**config.mk**
```make
export PLATFORM = asap7
export DESIGN_NAME = fmap_window_reader
export DESIGN_NICKNAME = d
export VERILOG_FILES = /design/src/rtl/fmap_window_reader_pkg.sv /design/src/rtl/fmap_window_reader_win_addr_gen.sv /design/src/rtl/fmap_window_reader.sv
export SDC_FILE = /design/constraint.sdc
export NUM_CORES = 1
export LEC_CHECK = 0
export ABC_AREA = 1
export BUFFER_PORTS_ARGS = -buffer_cell BUFx3_ASAP7_75t_R
export CORE_ASPECT_RATIO = 1.75
export CORE_UTILIZATION = 48
export CORNER = TC
export CTS_BUF_LIST = BUFx8_ASAP7_75t_R
export DETAILED_ROUTE_END_ITERATION = 16
export PLACE_DENSITY = 0.65
export SKIP_CTS_REPAIR_TIMING = 1
export SLEW_MARGIN = 20
export SYNTH_ARGS = -nofsm -noshare
export SYNTH_HDL_FRONTEND = slang
export SYNTH_HIERARCHICAL = 1
export SYNTH_MINIMUM_KEEP_SIZE = 0
export SYNTH_SLANG_ARGS = --single-unit
```
**constraint.sdc**
```tcl
# times in ps, capacitances in fF
create_clock -name clock -period 370 [get_ports clock]
set_clock_uncertainty 15 [all_clocks]
set_input_delay 37 -clock clock [delete_from_list [all_inputs] [get_ports clock]]
set_output_delay 37 -clock clock [all_outputs]
set_load 2 [all_outputs]
```
**src/rtl/fmap_window_reader_pkg.sv**
```systemverilog
// Shared defaults, FSM encoding and pipe slot layout for the feature-map window reader.
// Optional feature macro: FMAP_WINDOW_READER_ZERO_PAD_EN ("same" padding scan).
package fmap_window_reader_pkg;

  localparam int FWR_DATA_WIDTH      = 16;
  localparam int FWR_POOL_ADDR_WIDTH = 10;
  localparam int FWR_MAP_W           = 12;
  localparam int FWR_MAP_H           = 12;
  localparam int FWR_KSIZE           = 5;
  localparam int FWR_RD_LATENCY      = 2;

  typedef enum logic [1:0] {
    ST_IDLE  = 2'd0,
    ST_READ  = 2'd1,
    ST_DRAIN = 2'd2,
    ST_FIN   = 2'd3
  } state_t;

  // One read slot travelling alongside the RAM data.
  typedef struct packed {
    logic valid;
    logic win_last;
    logic map_last;
    logic zero;
  } slot_t;

  // Number of window origins along one map dimension.
  function automatic int out_dim(input int map_dim, input int ksize);
`ifdef FMAP_WINDOW_READER_ZERO_PAD_EN
    return map_dim + 0 * ksize;
`else
    return map_dim - ksize + 1;
`endif
  endfunction

  // Border width added on each side of the map.
  function automatic int pad_of(input int ksize);
`ifdef FMAP_WINDOW_READER_ZERO_PAD_EN
    return ksize / 2;
`else
    return 0 * ksize;
`endif
  endfunction

endpackage

```
**src/rtl/fmap_window_reader_win_addr_gen.sv**
```systemverilog
// Window counters with incremental (adder-only) RAM address and last/pad slot flags.
// With FMAP_WINDOW_READER_ZERO_PAD_EN the scan is centred and out-of-map slots are flagged.
module fmap_window_reader_win_addr_gen
  import fmap_window_reader_pkg::*;
#(
  parameter int POOL_ADDR_WIDTH = FWR_POOL_ADDR_WIDTH,
  parameter int MAP_W           = FWR_MAP_W,
  parameter int MAP_H           = FWR_MAP_H,
  parameter int KSIZE           = FWR_KSIZE
) (
  input  logic                       clock,
  input  logic                       reset,
  input  logic                       clear,
  input  logic                       step,
  output logic [POOL_ADDR_WIDTH-1:0] addr,
  output logic                       slot_pad,
  output logic                       slot_win_last,
  output logic                       slot_map_last
);

  localparam int OUT_W = out_dim(MAP_W, KSIZE);
  localparam int OUT_H = out_dim(MAP_H, KSIZE);
  localparam int P     = pad_of(KSIZE);
  localparam int CW    = $clog2((MAP_W > MAP_H ? MAP_W : MAP_H) + 1);
`ifdef FMAP_WINDOW_READER_ZERO_PAD_EN
  localparam int SW    = POOL_ADDR_WIDTH + 2;
`else
  localparam int SW    = POOL_ADDR_WIDTH;
`endif

  localparam logic [CW-1:0] K_MAX   = CW'(KSIZE - 1);
  localparam logic [CW-1:0] OW_MAX  = CW'(OUT_W - 1);
  localparam logic [CW-1:0] OH_MAX  = CW'(OUT_H - 1);
  localparam logic [CW-1:0] C_ONE   = CW'(1);
  localparam logic [SW-1:0] A_ONE   = SW'(1);
  localparam logic [SW-1:0] ROW_STP = SW'(MAP_W);
  // Address of the top-left window corner; negative (two's complement) when padding.
  localparam logic [SW-1:0] BASE0   = SW'(0 - (P * MAP_W + P));

  logic [CW-1:0] kx_q, kx_d, ky_q, ky_d, ox_q, ox_d, oy_q, oy_d;
  logic [SW-1:0] oy_base_q, oy_base_d, win_base_q, win_base_d;
  logic [SW-1:0] row_base_q, row_base_d, addr_q, addr_d;

  // Advance kx, then ky, then ox, then oy; bases move by +1, +MAP_W or reload.
  always_comb begin
    kx_d       = kx_q;
    ky_d       = ky_q;
    ox_d       = ox_q;
    oy_d       = oy_q;
    oy_base_d  = oy_base_q;
    win_base_d = win_base_q;
    row_base_d = row_base_q;
    addr_d     = addr_q;
    if (clear) begin
      kx_d       = '0;
      ky_d       = '0;
      ox_d       = '0;
      oy_d       = '0;
      oy_base_d  = BASE0;
      win_base_d = BASE0;
      row_base_d = BASE0;
      addr_d     = BASE0;
    end else if (step) begin
      if (kx_q != K_MAX) begin
        kx_d   = kx_q + C_ONE;
        addr_d = addr_q + A_ONE;
      end else begin
        kx_d = '0;
        if (ky_q != K_MAX) begin
          ky_d       = ky_q + C_ONE;
          row_base_d = row_base_q + ROW_STP;
          addr_d     = row_base_q + ROW_STP;
        end else begin
          ky_d = '0;
          if (ox_q != OW_MAX) begin
            ox_d       = ox_q + C_ONE;
            win_base_d = win_base_q + A_ONE;
            row_base_d = win_base_q + A_ONE;
            addr_d     = win_base_q + A_ONE;
          end else begin
            ox_d = '0;
            if (oy_q != OH_MAX) begin
              oy_d       = oy_q + C_ONE;
              oy_base_d  = oy_base_q + ROW_STP;
              win_base_d = oy_base_q + ROW_STP;
              row_base_d = oy_base_q + ROW_STP;
              addr_d     = oy_base_q + ROW_STP;
            end else begin
              oy_d       = '0;
              oy_base_d  = BASE0;
              win_base_d = BASE0;
              row_base_d = BASE0;
              addr_d     = BASE0;
            end
          end
        end
      end
    end
  end

  // Counter and address registers.
  always_ff @(posedge clock or posedge reset) begin
    if (reset) begin
      kx_q       <= '0;
      ky_q       <= '0;
      ox_q       <= '0;
      oy_q       <= '0;
      oy_base_q  <= '0;
      win_base_q <= '0;
      row_base_q <= '0;
      addr_q     <= '0;
    end else begin
      kx_q       <= kx_d;
      ky_q       <= ky_d;
      ox_q       <= ox_d;
      oy_q       <= oy_d;
      oy_base_q  <= oy_base_d;
      win_base_q <= win_base_d;
      row_base_q <= row_base_d;
      addr_q     <= addr_d;
    end
  end

  // Slot flags for the position currently held in the counters.
  always_comb begin
    slot_win_last = (kx_q == K_MAX) && (ky_q == K_MAX);
    slot_map_last = slot_win_last && (ox_q == OW_MAX) && (oy_q == OH_MAX);
  end

`ifdef FMAP_WINDOW_READER_ZERO_PAD_EN
  // A slot is padding when its map coordinate falls outside [0, MAP) on either axis.
  always_comb begin
    int px, py;
    px       = int'(ox_q) + int'(kx_q);
    py       = int'(oy_q) + int'(ky_q);
    slot_pad = (px < P) || (px >= MAP_W + P) || (py < P) || (py >= MAP_H + P);
    addr     = slot_pad ? '0 : addr_q[POOL_ADDR_WIDTH-1:0];
  end
`else
  // Valid scan: every slot is inside the map.
  always_comb begin
    slot_pad = 1'b0;
    addr     = addr_q;
  end
`endif

endmodule

```
**src/rtl/fmap_window_reader.sv**
```systemverilog
// Feature-map window reader: FSM, RAM port-B read issue and the read-latency flag pipe.
// Optional feature macro: FMAP_WINDOW_READER_ZERO_PAD_EN (zero-padded "same" scan).
// Stream handshake: pix_valid alone qualifies pix_out/win_last/map_last; there is no
// ready, so the consumer must take one pixel on every cycle pix_valid is high.
module fmap_window_reader
  import fmap_window_reader_pkg::*;
#(
  parameter int DATA_WIDTH      = FWR_DATA_WIDTH,
  parameter int POOL_ADDR_WIDTH = FWR_POOL_ADDR_WIDTH,
  parameter int MAP_W           = FWR_MAP_W,
  parameter int MAP_H           = FWR_MAP_H,
  parameter int KSIZE           = FWR_KSIZE,
  parameter int RD_LATENCY      = FWR_RD_LATENCY
) (
  input  logic                       clock,
  input  logic                       reset,
  input  logic                       start,
  output logic                       busy,
  output logic                       done,
  output logic [POOL_ADDR_WIDTH-1:0] address_b_t,
  output logic                       rden_b,
  input  logic [DATA_WIDTH-1:0]      q_b,
  output logic [DATA_WIDTH-1:0]      pix_out,
  output logic                       pix_valid,
  output logic                       win_last,
  output logic                       map_last,
  output logic [1:0]                 dbg_state
);

  localparam int DW = $clog2(RD_LATENCY + 2);
  localparam logic [DW-1:0] DRAIN_MAX = DW'(RD_LATENCY);
  localparam logic [DW-1:0] D_ONE     = DW'(1);

  state_t state_q, state_d;
  logic [DW-1:0] drain_q, drain_d;
  logic clear, step, slot_pad, slot_win_last, slot_map_last;
  slot_t new_slot, tail;
  slot_t pipe_q [RD_LATENCY];
  slot_t pipe_d [RD_LATENCY];
  logic [DATA_WIDTH-1:0] pix_out_q, pix_out_d;
  logic pix_valid_q, pix_valid_d, win_last_q, win_last_d, map_last_q, map_last_d;

  fmap_window_reader_win_addr_gen #(
    .POOL_ADDR_WIDTH (POOL_ADDR_WIDTH),
    .MAP_W           (MAP_W),
    .MAP_H           (MAP_H),
    .KSIZE           (KSIZE)
  ) u_addr_gen (
    .clock         (clock),
    .reset         (reset),
    .clear         (clear),
    .step          (step),
    .addr          (address_b_t),
    .slot_pad      (slot_pad),
    .slot_win_last (slot_win_last),
    .slot_map_last (slot_map_last)
  );

  // Next-state logic: one read slot per READ cycle, then drain the pipe before done.
  always_comb begin
    state_d = state_q;
    drain_d = drain_q;
    clear   = 1'b0;
    step    = 1'b0;
    case (state_q)
      ST_IDLE: begin
        if (start) begin
          state_d = ST_READ;
          clear   = 1'b1;
        end
      end
      ST_READ: begin
        step = 1'b1;
        if (slot_map_last) begin
          state_d = ST_DRAIN;
          drain_d = '0;
        end
      end
      ST_DRAIN: begin
        if (drain_q == DRAIN_MAX) state_d = ST_FIN;
        else                      drain_d = drain_q + D_ONE;
      end
      ST_FIN:  state_d = ST_IDLE;
      default: state_d = ST_IDLE;
    endcase
  end

  // FSM and drain counter registers.
  always_ff @(posedge clock or posedge reset) begin
    if (reset) begin
      state_q <= ST_IDLE;
      drain_q <= '0;
    end else begin
      state_q <= state_d;
      drain_q <= drain_d;
    end
  end

  // Slot issue and flag shift: the tail stage lines up with q_b.
  always_comb begin
    new_slot.valid    = (state_q == ST_READ);
    new_slot.win_last = (state_q == ST_READ) && slot_win_last;
    new_slot.map_last = (state_q == ST_READ) && slot_map_last;
    new_slot.zero     = (state_q == ST_READ) && slot_pad;
    pipe_d[0] = new_slot;
    for (int i = 1; i < RD_LATENCY; i++) pipe_d[i] = pipe_q[i-1];
    tail = pipe_q[RD_LATENCY-1];
  end

  // Flag pipe registers.
  always_ff @(posedge clock or posedge reset) begin
    if (reset) begin
      for (int i = 0; i < RD_LATENCY; i++) pipe_q[i] <= '0;
    end else begin
      for (int i = 0; i < RD_LATENCY; i++) pipe_q[i] <= pipe_d[i];
    end
  end

  // Output stage: capture RAM data with its flags; pix_out holds between pixels.
  always_comb begin
    pix_out_d   = pix_out_q;
    pix_valid_d = tail.valid;
    win_last_d  = tail.valid && tail.win_last;
    map_last_d  = tail.valid && tail.map_last;
    if (tail.valid) pix_out_d = tail.zero ? '0 : q_b;
  end

  // Output registers.
  always_ff @(posedge clock or posedge reset) begin
    if (reset) begin
      pix_out_q   <= '0;
      pix_valid_q <= 1'b0;
      win_last_q  <= 1'b0;
      map_last_q  <= 1'b0;
    end else begin
      pix_out_q   <= pix_out_d;
      pix_valid_q <= pix_valid_d;
      win_last_q  <= win_last_d;
      map_last_q  <= map_last_d;
    end
  end

  // Status decodes from the state register.
  always_comb begin
    rden_b    = (state_q == ST_READ) && !slot_pad;
    busy      = (state_q == ST_READ) || (state_q == ST_DRAIN);
    done      = (state_q == ST_FIN);
    pix_out   = pix_out_q;
    pix_valid = pix_valid_q;
    win_last  = win_last_q;
    map_last  = map_last_q;
    dbg_state = state_q;
  end

endmodule

```
# == Word level (Yosys, flattened, before mapping) ==
# Index checks and enable logic that the tools add are counted.
# W data, S select, Z words.
# op_classes
mux,46
reduce_logical,16
n_eq_ne,19
add_sub_neg,9
# ops
operator,count
$mux W10,18
$mux W4,18
$add A10 B1 Y10 const B,2
$add A10 B4 Y10 const B,2
$add A4 B1 Y4 const B,4
$eq A4 B3 Y1 const B,4
$ne A4 B3 Y1 const B,4
$ne A2 B2 Y1 const B,7
$mux W2,5
$reduce_and A3 Y1,3
$pmux W2 S4,1
$logic_and A1 B1 Y1,7
$eq A2 B2 Y1 const B,3
$pmux W2 S2,1
$reduce_and A4 Y1,1
$reduce_bool A2 Y1,2
$mux W1,3
$add A2 B1 Y2 const B,1
$eq A2 B1 Y1 const B,1
$logic_not A2 Y1,1
$reduce_and A2 Y1,1
$logic_or A1 B1 Y1,1
# word_totals
input_bits,19
ff_bits,85
elab_cells,110

# == Longest topological paths before layout ==
# Gate-level depths: netlist of the first run.
# depth
depth_word,7
depth_mapped,10
ltp_nobuf,10

# == Cells and area by module ==
# Netlist of the first run, hierarchy kept.
# modules_own_cells
mod,n_inst,cells_per_inst,area_per_inst_um2
fmap_window_reader_win_addr_gen,1,393,52.211
fmap_window_reader,1,114,19.552

# == Worst setup path before layout of the first run ==
# No wires, ideal clock.
# synth_timing
kind,register to register
from,register state_q[1] (netlist: dbg_state[1])
to,register u_addr_gen.ky_q[3]
t_required_ps,335.0
period_less_slack_ps,348.1
path_slack_ps,21.9
path_stages_with_launch,10
t_arrival_ps,313.1
n_path_buf,3
cell_sequence,DFFASRHQNx1 BUFx12f AND3x1 BUFx3 INVx1 AO21x1 BUFx3 OR3x1 AO21x1 NOR2x1
# synth_via
elab_chain_len,4
word_cells_on_any_way,8
classes_between,eq/ne: 2; mux: 3; reduce/logical: 3
# synth_rtl
item,line,source
"start, declared",fmap_window_reader.sv:34,"state_t state_q, state_d;"
"start signal, assigned",fmap_window_reader.sv:94,state_q <= state_d;
$logic_not A2 Y1 *,fmap_window_reader.sv:65,case (state_q)
$mux W1 *,fmap_window_reader.sv:65,
via clear,fmap_window_reader.sv:36,"logic clear, step, slot_pad, slot_win_last, slot_map_last;"
$ne A2 B2 Y1 (no line) or $reduce_bool A2 Y1 (tied branches),n/a,
$reduce_and A2 Y1 (no line),n/a,
"end signal, assigned",fmap_window_reader_win_addr_gen.sv:114,ky_q <= ky_d;
"end, declared",fmap_window_reader_win_addr_gen.sv:40,"logic [CW-1:0] kx_q, kx_d, ky_q, ky_d, ox_q, ox_d, oy_q, oy_d;"
# Mark *: on every way through the listed nets, which the timed path passes. The rest lies on a longest branch.
# A chain may end at the register's enable or synchronous reset.

# == Worst setup path after layout of the first run ==
# layout_timing
from,register state_q[0] (netlist: dbg_state[0])
to,register u_addr_gen.oy_base_q[9]
# layout_via
elab_chain_len,4
word_cells_on_any_way,10
classes_between,eq/ne: 4; mux: 3; reduce/logical: 3
# layout_rtl
item,line,source
$logic_not A2 Y1 *,fmap_window_reader.sv:65,
$mux W1 *,fmap_window_reader.sv:65,
via clear,fmap_window_reader.sv:36,
$ne A2 B2 Y1 (no line) or $reduce_bool A2 Y1 (tied branches),n/a,
$reduce_and A4 Y1 (no line),n/a,
"end signal, assigned",fmap_window_reader_win_addr_gen.sv:117,oy_base_q <= oy_base_d;
"end, declared",fmap_window_reader_win_addr_gen.sv:41,"logic [SW-1:0] oy_base_q, oy_base_d, win_base_q, win_base_d;"
# Marks and branches as above.

==> flow_metrics.env, run 1 <==
export IMPL_end_kind="flip-flop"
export IMPL_final_period_utilization_pct=94.64
export IMPL_post_synth_top_area_fraction_pct=45.96
export IMPL_drive_gt1_share_pct=26.19
export IMPL_synth_common_cells="INVx1, DFFASRHQNx1, NOR2x1"
export IMPL_clock_fmax_mhz=2856
export IMPL_htree_levels=3
export IMPL_netlist_area_sq_um=71.76
export IMPL_synth_largest_area_cell="DFFASRHQNx1"
export IMPL_ir_drop_uv=4638
export IMPL_wl_m2_um=451
export IMPL_drt_iter0_markers=58
export IMPL_place_gp_congestion=0.5403
export IMPL_leakage_nw=61.44
export IMPL_grt_pass1_vias=4576
export IMPL_relSlewSlack_pct=57.53
export IMPL_path_clk_slew_ps=19
export IMPL_fin_crit_ps=350.2
export IMPL_slew_viol_final=0
export IMPL_synth_cells=507
export IMPL_status="finished clean"
export IMPL_preCtsSetupSlack_ps=21.88
export IMPL_grt_max_degree=57
export IMPL_port_buffers=52
export IMPL_synth_main_ff_cell="DFFASRHQNx1"
export IMPL_cts_made_buffers=9
export IMPL_grtUsageTotal_pct=8.338
export IMPL_grt_pass1_wl_um=2195
export IMPL_yosysSeqAreaShare_pct=45.96
export IMPL_setup_tns_ps=0
export IMPL_cts_root_buffer="BUFx8"
export IMPL_crit_required_ps=404
export IMPL_pin_count=53
export IMPL_rsz0062_at_grt="no"
export IMPL_max_cap_viol_count=0
export IMPL_nets=705
export IMPL_cp_max_fo=9
export IMPL_yosysWarnings=33
export IMPL_hpwl_um=1067
export IMPL_vias=4815
export IMPL_die_area_sq_um=204.3
export IMPL_hold_violations=0
export IMPL_wl_m3_um=800
export IMPL_wl_per_cell_um=1.679
export IMPL_fp_row_count=59
export IMPL_start_util_pct=49.07
export IMPL_cts_tree="done"
export IMPL_die_y_um=18.17
export IMPL_clock_sinks=87
export IMPL_async_flop_share_pct=100.0
export IMPL_setup_viol=0
export IMPL_clk_latency_ps=55
export IMPL_power_density_mw_per_mm2=16140
export IMPL_wl_m4_um=81
export IMPL_drcViolationCount=0
export IMPL_clk_path_buf_depth=2
export IMPL_area_delta_synth_final_pct=23.61
export IMPL_hp_class="input port to flip-flop"
export IMPL_yosysMostFrequentCell="INVx1"
export IMPL_fillCellCount=786
export IMPL_yosys_register_bits=87
export IMPL_fin_ws_ps=19.82
export IMPL_place_inst=761
export IMPL_wirelength_um=1358
export IMPL_synthDistinctLibCells=39
export IMPL_tightest_slew_ps=135.9
export IMPL_timing_hold_ws_ps=1.046
export IMPL_routed_via_density=5.952
export IMPL_ys_top_cells_by_area="DFFASRHQNx1, NOR2x1, INVx1, NAND2x1, OAI21x1"
export IMPL_firstDrtPassIters=2
export IMPL_critical_path_class="flip-flop to flip-flop"
export IMPL_antennaDiodeCount=0
export IMPL_final_cells=809
export IMPL_overflow=0
export IMPL_cp_arrival_ps=384
export IMPL_crit_path_start_kind="flip-flop"
export IMPL_final_antenna_net_count=0
export IMPL_die_x_um=11.24
export IMPL_avgSynthCellArea_sq_um=0.1415
export IMPL_core_area_sq_um=146.2
==> per-layer routing <==
layer  share of wire, %  vias to the layer above  global-route usage, %
M1                    -                     1899                      -
M2                   33                     2703                  16.12
M3                   59                      183                  20.11
M4                  6.0                       30                  1.839
M5                  1.8                        0                  1.974
M6                    0                        0                      0
M7                    0                        -                      0
==> cells in the final DEF (no fill, tap or decap), types with 2 or more instances in the layout <==
master        n
BUFx16f       2
AOI22x1       6
INVx6         2
DFFASRHQNx1  87
OAI21x1      26
AOI21x1      20
AO32x1        2
NAND2x2       4
XOR2x2       10
TIEHIx1      87
OA21x2        8
AO21x1       33
AO22x1       11
INVx3         4
AO22x2       10
BUFx2        30
AND2x2       17
NOR2x1       50
NAND3x1       7
NOR2x2        4
INVx1        92
OR2x2         3
BUFx8        10
BUFx6f        2
INVx2         3
BUFx3        63
OAI22x1      15
OR3x1         5
NAND2x1      44
AND3x1       20
==> worst paths after layout <==
path | from | to | slack (ps) | cells past startpoint
max | dbg_state[0] | u_addr_gen/oy_base_q[9] | 20 | 8
min | q_b[14] | pix_out[14] | 1 | 3
max reg2reg | dbg_state[0] | u_addr_gen/oy_base_q[9] | 20 | 8
min reg2reg | pipe_d[1] | pipe_q[1] | 31 | 1
max in group asynchronous | reset | pix_out[8] | 243 | 6
min in group asynchronous | reset | u_addr_gen/kx_q[1] | 5 | 4
==> critical path, cell delays in order, from the launching register on <==
cell and delay, ps:
DFFASRHQNx1 77, AND3x1 62, NOR2x2 33, INVx3 21, NAND2x2 21, NOR2x2 33, BUFx3 40, NOR2x1 14
AO21x2 26
==> sequential cells by signal, summed over array words and instances, names as in the netlist <==
register and flops:
pipe_d 4, u_addr_gen/ky_q 4, pix_valid 1, u_addr_gen/ox_q 4
u_addr_gen/win_base_q 10, u_addr_gen/oy_q 4, pix_valid_d 1, pipe_q 3
win_last 1, u_addr_gen/oy_base_q 10, map_last 1, drain_q 2
u_addr_gen/kx_q 4, pix_out 16, u_addr_gen/row_base_q 10, dbg_state 2
u_addr_gen/addr 10
==> stage by stage <==
step | instance area, sq um | util (%) | power (mW)
2_1_floorplan | 75.48 | - | 1.083
3_3_place_gp | 82.79 | 56.61 | 1.207
3_5_place_dp | 83.08 | 56.81 | 1.220
4_1_cts | 85.88 | 58.72 | 1.432
5_1_grt | 88.70 | 60.66 | 1.489
6_report | 88.70 | 60.66 | 1.432
==> cell families (layout without fill, tap and decap cells) <==
kind of cell	count (synthesis)	in the layout	share of synthesized area, %
other cells	3	88	0.1829
flops	87	87	45.96
buf+inv	114	213	8.879
compound gates	134	134	21.82
simple gates	159	159	20.93
xor+xnor	10	10	2.235
==> cell type report <==
cell class	instances	area, sq um	share of cell area (%)
inverters	100	4.724	5.325
flip-flops and latches	87	32.98	37.18
repair buffers	97	8.631	9.730
clock inverters	6	1.050	1.183
well taps	118	3.441	3.879
tie cells	88	3.849	4.339
clock buffers	10	1.750	1.972
multi-input cells	303	32.28	36.39
==> power breakdown <==
group | leakage, nW | internal (mW) | switching (mW)
logic | 44.1 | 0.319 | 0.406
registers | 14.1 | 0.394 | 0.0996
clock network | 3.17 | 0.102 | 0.111
total | 61.4 | 0.816 | 0.616
Note: power is estimated with default switching activity, not from simulation.
==> run 2: changes to the inputs <==
- CTS_BUF_LIST: BUFx8_ASAP7_75t_R -> default
==> flow_metrics.env, run 2 (same netlist as run 1, synthesis figures left out) <==
export IMPL_status="finished clean"
export IMPL_wl_per_cell_um=1.652
export IMPL_grt_pass1_wl_um=2188
export IMPL_firstDrtPassIters=3
export IMPL_fp_row_count=59
export IMPL_start_util_pct=49.07
export IMPL_p_seq_share_pct=35.2
export IMPL_critical_path_class="flip-flop to flip-flop"
export IMPL_clock_fmax_mhz=2848
export IMPL_final_antenna_net_count=0
export IMPL_place_gp_congestion=0.5403
export IMPL_final_cells=822
export IMPL_area_delta_synth_final_pct=23.89
export IMPL_slew_viol_final=0
export IMPL_crit_required_ps=399
export IMPL_leakage_nw=61.15
export IMPL_wirelength_um=1358
export IMPL_hold_path_depth=4
export IMPL_setup_viol=0
export IMPL_post_route_util_pct=60.80
export IMPL_crit_path_start_kind="flip-flop"
export IMPL_switchingPower_mw=0.6141
export IMPL_path_clk_slew_ps=30
export IMPL_cts_root_buffer="BUFx4"
export IMPL_antennaDiodeCount=0
export IMPL_rsz0062_at_grt="no"
export IMPL_largest_reg_flops=16
export IMPL_internal_power_mw=0.7847
export IMPL_cp_arrival_ps=381
export IMPL_clk_latency_ps=65
export IMPL_tightest_slew_ps=137.1
export IMPL_place_inst=761
export IMPL_hp_class="input port to flip-flop"
export IMPL_final_period_utilization_pct=94.90
export IMPL_seq_area_sq_um=32.98
export IMPL_die_y_um=18.17
export IMPL_cts_made_buffers=9
export IMPL_switching_share_pct=43.90
export IMPL_clk_path_buf_depth=2
export IMPL_fin_crit_ps=351.1
export IMPL_overflow=0
export IMPL_cts_tree="done"
export IMPL_port_buffers=52
export IMPL_pin_count=53
export IMPL_drt_iter0_markers=46
export IMPL_drcViolationCount=0
export IMPL_end_kind="flip-flop"
export IMPL_clock_sinks=87
export IMPL_multiInputGateArea_sq_um=32.28
export IMPL_power_density_mw_per_mm2=15730
export IMPL_p_clk_share_pct=12.2
export IMPL_grt_max_degree=57
export IMPL_relSlewSlack_pct=57.15
export IMPL_drive_gt1_share_pct=27.56
export IMPL_htree_levels=3
export IMPL_r2r_cells=10
export IMPL_hold_violations=0
export IMPL_die_area_sq_um=204.3
export IMPL_fillCellCount=774
export IMPL_p_comb_share_pct=52.7
export IMPL_max_cap_viol_count=0
export IMPL_die_x_um=11.24
export IMPL_cp_max_fo=9
export IMPL_setup_tns_ps=0
export IMPL_vias=4864
export IMPL_hpwl_um=1067
export IMPL_routed_via_density=5.917
export IMPL_ir_drop_uv=4827
export IMPL_grt_pass1_vias=4567
export IMPL_layout_commonest_cell="INVx1"
export IMPL_nets=718
export IMPL_grtUsageTotal_pct=8.311
export IMPL_core_area_sq_um=146.2
export IMPL_final_cell_mix="INVx1, DFFASRHQNx1, TIEHIx1"
run 2: changes by cell type in the layout (fill, tap and decap cells not counted), sizes merged:
cell	delta
BUF	+13
run 2: per-layer routing:
| metal | routed length, um | global-route usage, % |
|---|---|---|
| M7 | 0 | 0 |
| M6 | 0 | 0 |
| M5 | 27 | 2.216 |
| M4 | 79 | 1.599 |
| M3 | 792 | 19.90 |
| M2 | 458 | 16.24 |
run 2: worst paths after layout:
check                                  start  slack, ps                       end
worst max-delay path            dbg_state[1]         19  u_addr_gen/win_base_q[1]
worst min-delay path                  q_b[6]          3                pix_out[6]
worst max register to register  dbg_state[1]         19  u_addr_gen/win_base_q[1]
worst min register to register     pipe_d[1]         29                 pipe_q[1]
max in group asynchronous              reset        243  u_addr_gen/win_base_q[6]
min in group asynchronous              reset         17        u_addr_gen/kx_q[1]
run 2: final cells by class:
class | count | area share, %
tap | 118 | 3.870
inverter | 100 | 5.313
tie | 88 | 4.329
clock buffer | 10 | 1.230
sequential | 87 | 37.09
clock inverter | 6 | 1.181
timing repair buffer | 110 | 10.68
multi-input combinational | 303 | 36.31
run 2: metrics by stage:
stage	instance area (sq um)	total power, mW	setup WS, ps	hold slack (ps)
global placement	82.79	1.207	24.18	31.74
global route	88.91	1.459	3.217	-0.02488
CTS	85.22	1.388	15.18	-40.33
detailed placement	83.08	1.220	21.88	32.14
finish	88.91	1.399	18.88	3.357
floorplan	75.48	1.083	21.86	28.38
run 2: power by group through the flow:
stage | combinational (mW) | clock, mW | sequential (mW)
final | 0.737 | 0.170 | 0.492
after global routing | 0.778 | 0.181 | 0.500
after CTS | 0.722 | 0.173 | 0.492
after detailed placement | 0.719 | 0 | 0.501
after global placement | 0.710 | 0 | 0.497
after floorplan | 0.603 | 0 | 0.480
run 2: worst max-delay path, stage by stage (launching register included):
cell and delay (ps):
DFFASRHQNx1 70, BUFx3 33, INVx11 9, NOR2x2 26, INVx1 22, NOR2x1 17, AND2x2 30, INVx1 23
NOR2x1 24, INVx1 33, OAI22x1 23
==> run 3: changes to the inputs <==
- ABC_AREA: 1 -> default
==> flow_metrics.env, run 3 <==
export IMPL_ys_top_cells_by_area="DFFASRHQNx1, AO21x1, INVx1, OA21x2, AND2x2"
export IMPL_cts_made_buffers=9
export IMPL_wl_per_cell_um=1.971
export IMPL_yosysMostFrequentCell="DFFASRHQNx1"
export IMPL_power_density_mw_per_mm2=10470
export IMPL_wl_m4_um=95
export IMPL_async_flop_share_pct=100.0
export IMPL_routed_via_density=6.614
export IMPL_fp_row_count=59
export IMPL_clk_path_buf_depth=2
export IMPL_cp_max_fo=9
export IMPL_top_layer="M5"
export IMPL_core_area_sq_um=146.2
export IMPL_ir_drop_uv=2845
export IMPL_htree_levels=3
export IMPL_path_clk_slew_ps=29
export IMPL_synth_common_cells="DFFASRHQNx1, INVx1, AO21x1"
export IMPL_cts_root_buffer="BUFx4"
export IMPL_synthDistinctLibCells=45
export IMPL_synth_xor_area_share_pct=3.362
export IMPL_die_x_um=11.23
export IMPL_drcViolationCount=0
export IMPL_fillCellCount=761
export IMPL_hp_class="input port to async pin"
export IMPL_hpwl_um=1150
export IMPL_end_kind="flip-flop"
export IMPL_post_synth_top_area_fraction_pct=46.09
export IMPL_fin_ws_ps=11.00
export IMPL_clk_latency_ps=66
export IMPL_setup_viol=0
export IMPL_synth_comb_area_leader="compound AO/OA/AOI/OAI gates"
export IMPL_antennaDiodeCount=0
export IMPL_max_cap_viol_count=0
export IMPL_crit_required_ps=403
export IMPL_yosysWarnings=33
export IMPL_grt_max_degree=57
export IMPL_wl_m3_um=917
export IMPL_critical_path_class="flip-flop to flip-flop"
export IMPL_nets=681
export IMPL_drive_gt1_share_pct=33.73
export IMPL_yosysSeqAreaShare_pct=46.09
export IMPL_hold_violations=0
export IMPL_start_util_pct=48.93
export IMPL_synth_main_ff_cell="DFFASRHQNx1"
export IMPL_firstDrtPassIters=4
export IMPL_final_period_utilization_pct=97.03
export IMPL_synth_largest_area_cell="DFFASRHQNx1"
export IMPL_overflow=0
export IMPL_p_total_mw=0.9070
export IMPL_clock_fmax_mhz=2785
export IMPL_yosys_register_bits=87
export IMPL_synth_fa_ha_area_share_pct=0
export IMPL_rsz0062_at_grt="no"
export IMPL_relSlewSlack_pct=56.08
export IMPL_area_delta_synth_final_pct=21.09
export IMPL_setup_tns_ps=0
export IMPL_synth_compound_area_share_pct=22.53
export IMPL_tightest_slew_ps=140.6
export IMPL_port_buffers=52
export IMPL_fin_crit_ps=359.0
export IMPL_final_cell_mix="DFFASRHQNx1, TIEHIx1, INVx1"
export IMPL_die_area_sq_um=203.8
export IMPL_avgSynthCellArea_sq_um=0.1460
export IMPL_wirelength_um=1547
export IMPL_pin_count=53
export IMPL_final_antenna_net_count=0
export IMPL_leakage_nw=63.40
export IMPL_status="finished clean"
export IMPL_yosys_area_share_simple_pct=19.09
export IMPL_drt_iter0_markers=136
export IMPL_post_route_util_pct=59.25
export IMPL_wl_m2_um=492
export IMPL_largest_reg_flops=16
export IMPL_vias=5192
export IMPL_clock_sinks=87
export IMPL_crit_path_start_kind="flip-flop"
export IMPL_grt_pass1_wl_um=2354
export IMPL_preCtsSetupSlack_ps=21.56
export IMPL_netlist_area_sq_um=71.56
export IMPL_cts_tree="done"
export IMPL_grtUsageTotal_pct=9.045
export IMPL_place_gp_congestion=0.5638
export IMPL_cp_arrival_ps=392
export IMPL_grt_pass1_vias=4687
export IMPL_die_y_um=18.15
export IMPL_slew_viol_final=0
export IMPL_synth_cells=490
## run 3: cell types whose count changed after synthesis, sizes merged, moves of 13 or more
cell | previous run | this run
BUF | 14 | 29
OR3 | 5 | 23
OA21 | 8 | 21
OAI22 | 15 | 2
NAND2 | 48 | 13
NOR2 | 54 | 23
AOI21 | 20 | 6
INV | 100 | 73
## run 3: routing by layer
metal / GRT usage [%] / vias to the layer above
M7: 0 / -
M6: 0 / 0
M5: 2.317 / 0
M4: 1.726 / 42
M3: 22.21 / 268
M2: 17.00 / 2937
M1: - / 1945
## run 3: cells by family (layout without fill, tap and decap cells)
kind of cell	after synthesis	after routing
buffers and inverters	102	194
AOI/OAI and AO/OA	140	140
DFF	87	87
and+or+nand+nor	143	143
other	3	88
xor gates and xnor gates	15	15
## run 3: per-stage QoR
step	hold slack, ps	instances	area, sq um
2_1_floorplan	28.38	575	75.28
3_3_place_gp	32.03	730	81.58
3_5_place_dp	32.58	730	81.58
4_1_cts	-30.15	746	83.35
5_1_grt	-0.1027	785	86.65
6_report	2.316	785	86.65
## run 3: final timing paths
path / start / to / slack, ps / cells past startpoint
hold / removal: reset / u_addr_gen/addr[6] / 2 / 4
setup reg to reg: dbg_state[0] / u_addr_gen/row_base_q[7] / 11 / 7
min in group clock: q_b[3] / pix_out[3] / 4 / 4
setup / recovery: dbg_state[0] / u_addr_gen/row_base_q[7] / 11 / 7
max in group asynchronous: reset / u_addr_gen/win_base_q[1] / 249 / 6
hold reg to reg: pipe_d[2] / pipe_q[2] / 25 / 1
## run 3: worst max-delay path, stage by stage, from the launching register on
cell         delay, ps
DFFASRHQNx1         96
AND3x1              41
INVx1               29
OA31x2              54
BUFx3               33
OR4x1               39
AOI21x1             13
OR3x1               20
## run 3: cell type report
| type | instances | area, sq um | share of cell area [%] |
|---|---|---|---|
| tie | 88 | 3.849 | 4.442 |
| sequential | 87 | 32.98 | 38.06 |
| timing repair buffer | 105 | 9.054 | 10.45 |
| inverter | 73 | 3.353 | 3.870 |
| tap | 118 | 3.441 | 3.971 |
| clock buffer | 11 | 1.298 | 1.498 |
| clock inverter | 5 | 0.4811 | 0.5553 |
| multi-input combinational | 298 | 32.19 | 37.15 |
## run 3: report_power, final
| group | total [mW] | leakage (nW) | internal (mW) | switching (mW) |
|---|---|---|---|---|
| clock | 0.174 | 2.21 | 0.0718 | 0.102 |
| sequential | 0.363 | 13.8 | 0.289 | 0.0744 |
| combinational | 0.370 | 47.4 | 0.194 | 0.176 |
